### src/rtl/cmd_pkg.sv
// Shared opcodes, response codes and FSM state encoding for the command sequencer.
package cmd_pkg;

  localparam logic [7:0] REQ_BATT  = 8'h01;
  localparam logic [7:0] SET_PTCH  = 8'h02;
  localparam logic [7:0] SET_ROLL  = 8'h03;
  localparam logic [7:0] SET_YAW   = 8'h04;
  localparam logic [7:0] SET_THRST = 8'h05;
  localparam logic [7:0] CALIBRATE = 8'h06;
  localparam logic [7:0] EMER_LAND = 8'h07;
  localparam logic [7:0] MTRS_OFF  = 8'h08;

  localparam logic [7:0] POS_ACK = 8'hA5;
  localparam logic [7:0] NAK     = 8'hEE;

  localparam logic [2:0] S_IDLE      = 3'd0;
  localparam logic [2:0] S_BATT      = 3'd1;
  localparam logic [2:0] S_SPINUP    = 3'd2;
  localparam logic [2:0] S_CAL       = 3'd3;
  localparam logic [2:0] S_RESP_WAIT = 3'd4;

  typedef enum logic [2:0] {
    ST_IDLE      = S_IDLE,
    ST_BATT      = S_BATT,
    ST_SPINUP    = S_SPINUP,
    ST_CAL       = S_CAL,
    ST_RESP_WAIT = S_RESP_WAIT
  } state_t;

endpackage

### src/rtl/cmd_sequencer_if.sv
// UART-side command/response handshake between the UART wrapper (master) and the sequencer (slave).
interface cmd_sequencer_if;

  logic        cmd_rdy;
  logic [7:0]  cmd;
  logic [15:0] data;
  logic        clr_cmd_rdy;
  logic        send_resp;
  logic [7:0]  resp;
  logic        resp_sent;

  modport master (
    output cmd_rdy, cmd, data, resp_sent,
    input  clr_cmd_rdy, send_resp, resp
  );

  modport slave (
    input  cmd_rdy, cmd, data, resp_sent,
    output clr_cmd_rdy, send_resp, resp
  );

endinterface

### src/rtl/cmd_timer.sv
// Saturating up-counter: clr_i has priority, counts while en_i, full_o once all-ones.
module cmd_timer #(
  parameter int W = 26
) (
  input  logic clk,
  input  logic rst_n,
  input  logic clr_i,
  input  logic en_i,
  output logic full_o
);

  logic [W-1:0] cnt_q, cnt_d;

  assign full_o = &cnt_q;

  always_comb begin
    cnt_d = cnt_q;
    if (clr_i)
      cnt_d = '0;
    else if (en_i && !full_o)
      cnt_d = cnt_q + {{(W-1){1'b0}}, 1'b1};
  end

  always_ff @(posedge clk or negedge rst_n) begin
    if (!rst_n)
      cnt_q <= '0;
    else
      cnt_q <= cnt_d;
  end

endmodule

### src/rtl/cmd_sequencer.sv
// Command sequencer: decodes UART commands, updates setpoints, sequences battery/calibration, one response per command.
// Build macro CMD_WDOG_EN adds a no-command watchdog that zeroes the setpoints.
module cmd_sequencer
  import cmd_pkg::*;
#(
  parameter int SPINUP_W = 26,
  parameter int WD_W     = 26
) (
  input  logic               clk,
  input  logic               rst_n,
  cmd_sequencer_if.slave     uart,
  output logic               strt_cnv,
  input  logic               cnv_cmplt,
  input  logic [7:0]         batt,
  output logic               strt_cal,
  input  logic               cal_done,
  output logic signed [15:0] d_ptch,
  output logic signed [15:0] d_roll,
  output logic signed [15:0] d_yaw,
  output logic [8:0]         thrst,
  output logic               motors_off
);

  state_t             state_q, state_d;
  logic [7:0]         resp_q, resp_d;
  logic               send_q, send_d;
  logic               cnv_q, cnv_d;
  logic               moff_q, moff_d;
  logic signed [15:0] ptch_q, ptch_d;
  logic signed [15:0] roll_q, roll_d;
  logic signed [15:0] yaw_q, yaw_d;
  logic [8:0]         thrst_q, thrst_d;
  logic               accept;
  logic               spin_full;
  logic               wd_trip;

  // Commands are only taken in IDLE, so a command raised while busy waits in the wrapper.
  assign accept = (state_q == ST_IDLE) && uart.cmd_rdy;

  cmd_timer #(.W(SPINUP_W)) u_spinup (
    .clk    (clk),
    .rst_n  (rst_n),
    .clr_i  (accept && (uart.cmd == CALIBRATE)),
    .en_i   (state_q == ST_SPINUP),
    .full_o (spin_full)
  );

`ifdef CMD_WDOG_EN
  logic wd_full;

  cmd_timer #(.W(WD_W)) u_wdog (
    .clk    (clk),
    .rst_n  (rst_n),
    .clr_i  (accept),
    .en_i   ((state_q != ST_SPINUP) && (state_q != ST_CAL)),
    .full_o (wd_full)
  );

  assign wd_trip = wd_full && (state_q == ST_IDLE);
`else
  assign wd_trip = (WD_W < 0);
`endif

  always_comb begin
    state_d  = state_q;
    resp_d   = resp_q;
    send_d   = 1'b0;
    cnv_d    = 1'b0;
    moff_d   = moff_q;
    ptch_d   = ptch_q;
    roll_d   = roll_q;
    yaw_d    = yaw_q;
    thrst_d  = thrst_q;

    // Watchdog landing is silent; a command accepted the same cycle overrides it below.
    if (wd_trip) begin
      ptch_d  = '0;
      roll_d  = '0;
      yaw_d   = '0;
      thrst_d = '0;
    end

    case (state_q)
      ST_IDLE: begin
        if (uart.cmd_rdy) begin
          send_d  = 1'b1;
          resp_d  = POS_ACK;
          state_d = ST_RESP_WAIT;
          case (uart.cmd)
            REQ_BATT: begin
              send_d  = 1'b0;
              cnv_d   = 1'b1;
              state_d = ST_BATT;
            end
            SET_PTCH:  ptch_d  = uart.data;
            SET_ROLL:  roll_d  = uart.data;
            SET_YAW:   yaw_d   = uart.data;
            SET_THRST: thrst_d = uart.data[8:0];
            CALIBRATE: begin
              send_d  = 1'b0;
              moff_d  = 1'b0;
              state_d = ST_SPINUP;
            end
            EMER_LAND: begin
              ptch_d  = '0;
              roll_d  = '0;
              yaw_d   = '0;
              thrst_d = '0;
            end
            MTRS_OFF: moff_d = 1'b1;
            default:  resp_d = NAK;
          endcase
        end
      end
      ST_BATT: begin
        if (cnv_cmplt) begin
          resp_d  = batt;
          send_d  = 1'b1;
          state_d = ST_RESP_WAIT;
        end
      end
      ST_SPINUP: begin
        if (spin_full)
          state_d = ST_CAL;
      end
      ST_CAL: begin
        if (cal_done) begin
          resp_d  = POS_ACK;
          send_d  = 1'b1;
          state_d = ST_RESP_WAIT;
        end
      end
      ST_RESP_WAIT: begin
        if (uart.resp_sent)
          state_d = ST_IDLE;
      end
      default: state_d = ST_IDLE;
    endcase
  end

  always_ff @(posedge clk or negedge rst_n) begin
    if (!rst_n) begin
      state_q <= ST_IDLE;
      resp_q  <= '0;
      send_q  <= 1'b0;
      cnv_q   <= 1'b0;
      moff_q  <= 1'b1;
      ptch_q  <= '0;
      roll_q  <= '0;
      yaw_q   <= '0;
      thrst_q <= '0;
    end else begin
      state_q <= state_d;
      resp_q  <= resp_d;
      send_q  <= send_d;
      cnv_q   <= cnv_d;
      moff_q  <= moff_d;
      ptch_q  <= ptch_d;
      roll_q  <= roll_d;
      yaw_q   <= yaw_d;
      thrst_q <= thrst_d;
    end
  end

  assign uart.clr_cmd_rdy = accept;
  assign uart.send_resp   = send_q;
  assign uart.resp        = resp_q;
  assign strt_cnv         = cnv_q;
  assign strt_cal         = (state_q == ST_SPINUP) && spin_full;
  assign d_ptch           = ptch_q;
  assign d_roll           = roll_q;
  assign d_yaw            = yaw_q;
  assign thrst            = thrst_q;
  assign motors_off       = moff_q;

endmodule

### src/flat_wrapper.sv
// flat-port wrapper written by rule: the top's interface ports become plain ports
module cmd_sequencer_flat import cmd_pkg::*;
#(
  parameter int SPINUP_W = 26,
  parameter int WD_W     = 26
)
  (clk, rst_n, strt_cnv, cnv_cmplt, batt, strt_cal, cal_done, d_ptch, d_roll, d_yaw, thrst, motors_off, uart_cmd_rdy, uart_cmd, uart_data, uart_resp_sent, uart_clr_cmd_rdy, uart_send_resp, uart_resp);
  cmd_sequencer_if uart_i ();
  input  logic clk;
  input  logic rst_n;
  output logic strt_cnv;
  input  logic cnv_cmplt;
  input  logic [7:0] batt;
  output logic strt_cal;
  input  logic cal_done;
  output logic signed [15:0] d_ptch;
  output logic signed [15:0] d_roll;
  output logic signed [15:0] d_yaw;
  output logic [8:0] thrst;
  output logic motors_off;
  input wire logic [$bits(uart_i.cmd_rdy)-1:0] uart_cmd_rdy;
  input wire logic [$bits(uart_i.cmd)-1:0] uart_cmd;
  input wire logic [$bits(uart_i.data)-1:0] uart_data;
  input wire logic [$bits(uart_i.resp_sent)-1:0] uart_resp_sent;
  output wire logic [$bits(uart_i.clr_cmd_rdy)-1:0] uart_clr_cmd_rdy;
  output wire logic [$bits(uart_i.send_resp)-1:0] uart_send_resp;
  output wire logic [$bits(uart_i.resp)-1:0] uart_resp;
  assign uart_i.cmd_rdy = uart_cmd_rdy;
  assign uart_i.cmd = uart_cmd;
  assign uart_i.data = uart_data;
  assign uart_i.resp_sent = uart_resp_sent;
  assign uart_clr_cmd_rdy = uart_i.clr_cmd_rdy;
  assign uart_send_resp = uart_i.send_resp;
  assign uart_resp = uart_i.resp;
  cmd_sequencer #(.SPINUP_W(SPINUP_W), .WD_W(WD_W)) u_core (.clk(clk), .rst_n(rst_n), .uart(uart_i), .strt_cnv(strt_cnv), .cnv_cmplt(cnv_cmplt), .batt(batt), .strt_cal(strt_cal), .cal_done(cal_done), .d_ptch(d_ptch), .d_roll(d_roll), .d_yaw(d_yaw), .thrst(thrst), .motors_off(motors_off));
endmodule
### config.mk
export PLATFORM = ihp-sg13g2
export DESIGN_NAME = cmd_sequencer_flat
export DESIGN_NICKNAME = d
export VERILOG_FILES = /design/src/rtl/cmd_pkg.sv /design/src/rtl/cmd_sequencer_if.sv /design/src/rtl/cmd_timer.sv /design/src/rtl/cmd_sequencer.sv /design/src/flat_wrapper.sv
export SDC_FILE = /design/constraint.sdc
export NUM_CORES = 1
export LEC_CHECK = 0
export BUFFER_PORTS_ARGS = -buffer_cell sg13g2_buf_1
export CORE_MARGIN = 24
export CORE_UTILIZATION = 45
export DETAILED_ROUTE_END_ITERATION = 8
export GPL_TIMING_DRIVEN = 1
export PLACE_DENSITY = 0.78
export SLEW_MARGIN = 20
export SYNTH_ARGS = -nofsm -noshare
export SYNTH_HDL_FRONTEND = slang
export SYNTH_HIERARCHICAL = 1
export SYNTH_SLANG_ARGS = --single-unit
### constraint.sdc
create_clock -name clk -period 1.91 [get_ports clk]
set_input_delay 0.2865 -clock clk [delete_from_list [all_inputs] [get_ports clk]]
set_output_delay 0.2865 -clock clk [all_outputs]
set_load 0.01 [all_outputs]
==> flow_summary.json <==
{
  "finalSetupViolCount": 0,
  "drv_fanout": 1,
  "timing.rr.start": "u_core/state_q[2]$_DFFE_PN0P_",
  "maxCapViolCount": 0,
  "nets": 593,
  "cp-end-kind": "output pin",
  "dp_hpwl_mm": 13.6,
  "critPathLaunchType": "flop",
  "tns_ns": 0,
  "io_pins": 108,
  "cts_buffer_depth": 2,
  "grt_max_degree": 17,
  "syn-mean-instance-area_um2": 20.8,
  "area_delta_synth_final_pct": 17.7,
  "tightest_slew_ns": 0.310,
  "p_sw_mw": 0.755,
  "most-common-layout-cells": "buf_1, dfrbpq_1, mux2_1, inv_1, nor2b_1",
  "power.internal_mw": 3.63,
  "drc": 0,
  "crit_type": "reg -> out",
  "timing.final.hold_violations": 0,
  "cts_sinks": 97,
  "power_density_nw_per_um2": 450,
  "wl_per_cell_um": 29.3,
  "path_clk_slew_ns": 0.04,
  "max_freq_ghz": 0.580,
  "grt_util_all_layers": 0.0672,
  "p_sw_frac": 0.172,
  "route.vias.total": 3495,
  "layout.cells.non_filler": 568,
  "post_cts_resized": 0,
  "violations": "max-fanout violations",
  "initial_utilization": 0.462,
  "rsz0062_at_grt": "false",
  "worst_ep_arrival_time_ns": 1.44,
  "die_w_um": 184,
  "place.gp.congestion": 0.587,
  "crit_start": "u_core/u_spinup/cnt_q[13]$_DFFE_PN0P_",
  "grt_overflow": 0,
  "cts_buffers": 17,
  "final_common_cell": "buf_1",
  "layout_setup_ws_ns": 0.185,
  "fin_crit_ns": 1.73,
  "min-delay-start": "batt[4]",
  "dieArea_um2": 33700,
  "drt-metal2-wl_mm": 8.63,
  "cp_max_fo": 5,
  "synthCells": 398,
  "cp.required_ns": 1.62,
  "die_y_um": 184,
  "grt_pass1_wl_mm": 25.6,
  "route.final.wire_length_mm": 16.6,
  "vias_per_cell": 6.15,
  "metal3_usage": 0.110,
  "fin_total_pwr_mw": 4.38,
  "grtUsagemetal4": 0.000800,
  "drt-pass1-iter-count": 4,
  "diodes": 0,
  "synth_seq_cells": 97,
  "synth-seq-area-share": 0.574,
  "pre_cts_slack_ns": 0.238,
  "hold_class": "in -> reg",
  "p_clk_frac": 0.268,
  "root_buffer": "buf_4",
  "synth_ff_type": "dfrbpq_1",
  "status": "finished, violations left",
  "cts-htree-levels": 4,
  "yosys_warnings": 5,
  "use_metal2": 0.164,
  "antenna_found_initial": 0,
  "clk_latency_ns": 0.34,
  "slew_viol_final": 0,
  "synthesis.area_um2": 8280,
  "cts_tree": "done",
  "drive_gt1_frac": 0.0845,
  "p_leak_nw": 566,
  "wl_metal3_mm": 7.84,
  "taps": 0,
  "synthDistinctLibCells": 34,
  "power_frac_seq": 0.659,
  "core_um2": 17900,
  "top_usage_layer": "Metal2",
  "num_rows": 35,
  "fin_crit_sh": 0.903,
  "grt_pass1_vias": 3681,
  "relSlewSlack": 0.876,
  "synth_nets": 436,
  "numPortBuffers": 107,
  "dp_cells": 533,
  "detail-route-antenna-nets": 0,
  "route.metal4.wl_um": 158,
  "fin_skew_ns": 0.00708,
  "power_frac_comb": 0.073,
  "ir_worst_vdd_v": 0.00648,
  "dr.first_iter.drc_count": 218
}
-- power by group through the flow --
| stage | Combinational (mW) | Clock [mW] | Sequential, mW |
|---|---|---|---|
| after global placement | 0.307 | 0 | 2.91 |
| final | 0.322 | 1.17 | 2.89 |
| after global routing | 0.357 | 1.27 | 2.90 |
| after detailed placement | 0.319 | 0 | 2.91 |
| after floorplan | 0.159 | 0 | 2.92 |
| after CTS | 0.320 | 1.19 | 2.89 |
-- Yosys cell counts, types with 3 or more instances --
| cell type | number | area [um^2] |
|---|---|---|
| nand3_1 | 10 | 90.7 |
| or3_1 | 9 | 114 |
| nand4_1 | 10 | 109 |
| nor4_2 | 3 | 65.3 |
| nor2_1 | 19 | 138 |
| nor3_1 | 17 | 154 |
| xnor2_1 | 6 | 87.1 |
| buf_2 | 3 | 27.2 |
| nand2b_1 | 4 | 36.3 |
| and4_1 | 6 | 87.1 |
| dfrbpq_1 | 97 | 4750 |
| a22oi_1 | 5 | 54.2 |
| a21oi_2 | 8 | 116 |
| nor3_2 | 4 | 65.3 |
| a21o_1 | 3 | 38.1 |
| nor4_1 | 7 | 76.2 |
| a21oi_1 | 17 | 154 |
| nand2_1 | 14 | 102 |
| nor2b_1 | 32 | 290 |
| buf_4 | 3 | 43.5 |
| buf_1 | 10 | 72.6 |
| mux2_2 | 6 | 120 |
| and2_1 | 6 | 54.4 |
| inv_1 | 17 | 92.5 |
| o21ai_1 | 12 | 109 |
| mux2_1 | 59 | 1070 |
-- critical path: stages, from the launching register on --
cell,delay (ns)
dfrbpq_1,0.23
and4_1,0.21
nand4_1,0.19
nor4_2,0.16
nand3_1,0.15
inv_1,0.05
buf_1,0.11
-- area by class of cell --
cell class,count,area [um^2]
Clock buffer,17,392
Clock inverter,15,81.6
Fill cell,970,8170
Inverter,17,92.5
Multi-Input combinational cell,266,3240
Sequential cell,97,4750
Timing Repair Buffer,156,1180
-- kinds of logic after synthesis --
kind of cell | count (synthesis) | share of synthesized area
and+or+nand+nor | 149 | 0.179
DFF | 97 | 0.574
muxes | 65 | 0.144
AOI/OAI and AO/OA | 45 | 0.0570
buffers and inverters | 35 | 0.0342
xor gates and xnor gates | 7 | 0.0123
-- per-stage QoR --
| stage | util | hold slack, ns | cell area (um^2) |
|---|---|---|---|
| 2_1_floorplan | - | 0.273 | 8280 |
| 3_3_place_gp | 0.516 | 0.272 | 9240 |
| 3_5_place_dp | 0.516 | 0.276 | 9240 |
| 4_1_cts | 0.543 | 0.120 | 9720 |
| 5_1_grt | 0.544 | 0.124 | 9740 |
| 6_report | 0.544 | 0.129 | 9740 |
-- repair_timing --
| action | CTS | global route |
|---|---|---|
| hold buffers | 0 | 0 |
| setup endpoints to repair | 0 | 1 |
| setup buffers | 0 | 3 |
-- path summary, 6_finish.rpt --
kind	slack, ns	to	cells after the start
setup / recovery	0.18	strt_cal	6
hold / removal	0.13	u_core/uart.resp[4]$_DFFE_PN0P_	3
setup reg to reg	0.29	u_core/u_spinup/cnt_q[23]$_DFFE_PN0P_	8
hold reg to reg	0.29	u_core/uart.resp[4]$_DFFE_PN0P_	2
max in group asynchronous	1.10	u_core/thrst[2]$_DFFE_PN0P_	3
min in group asynchronous	0.28	u_core/u_spinup/cnt_q[12]$_DFFE_PN0P_	1
-- layer usage --
metal / vias to the layer above / part of all wire
Metal3: 40 / 0.47
Metal2: 1644 / 0.52
Metal1: 1811 / -
Metal4: 0 / 0.0095
Metal5: - / 0
-- state kept, by name (all words and copies together), names as in the netlist --
register / count
u_core/d_yaw: 16
u_core/state_q: 3
u_core/uart.send_resp: 1
u_core/strt_cnv: 1
u_core/u_spinup/cnt_q: 26
u_core/motors_off: 1
u_core/thrst: 9
u_core/d_ptch: 16
u_core/uart.resp: 8
u_core/d_roll: 16
Power figures use the tool's default switching activity.
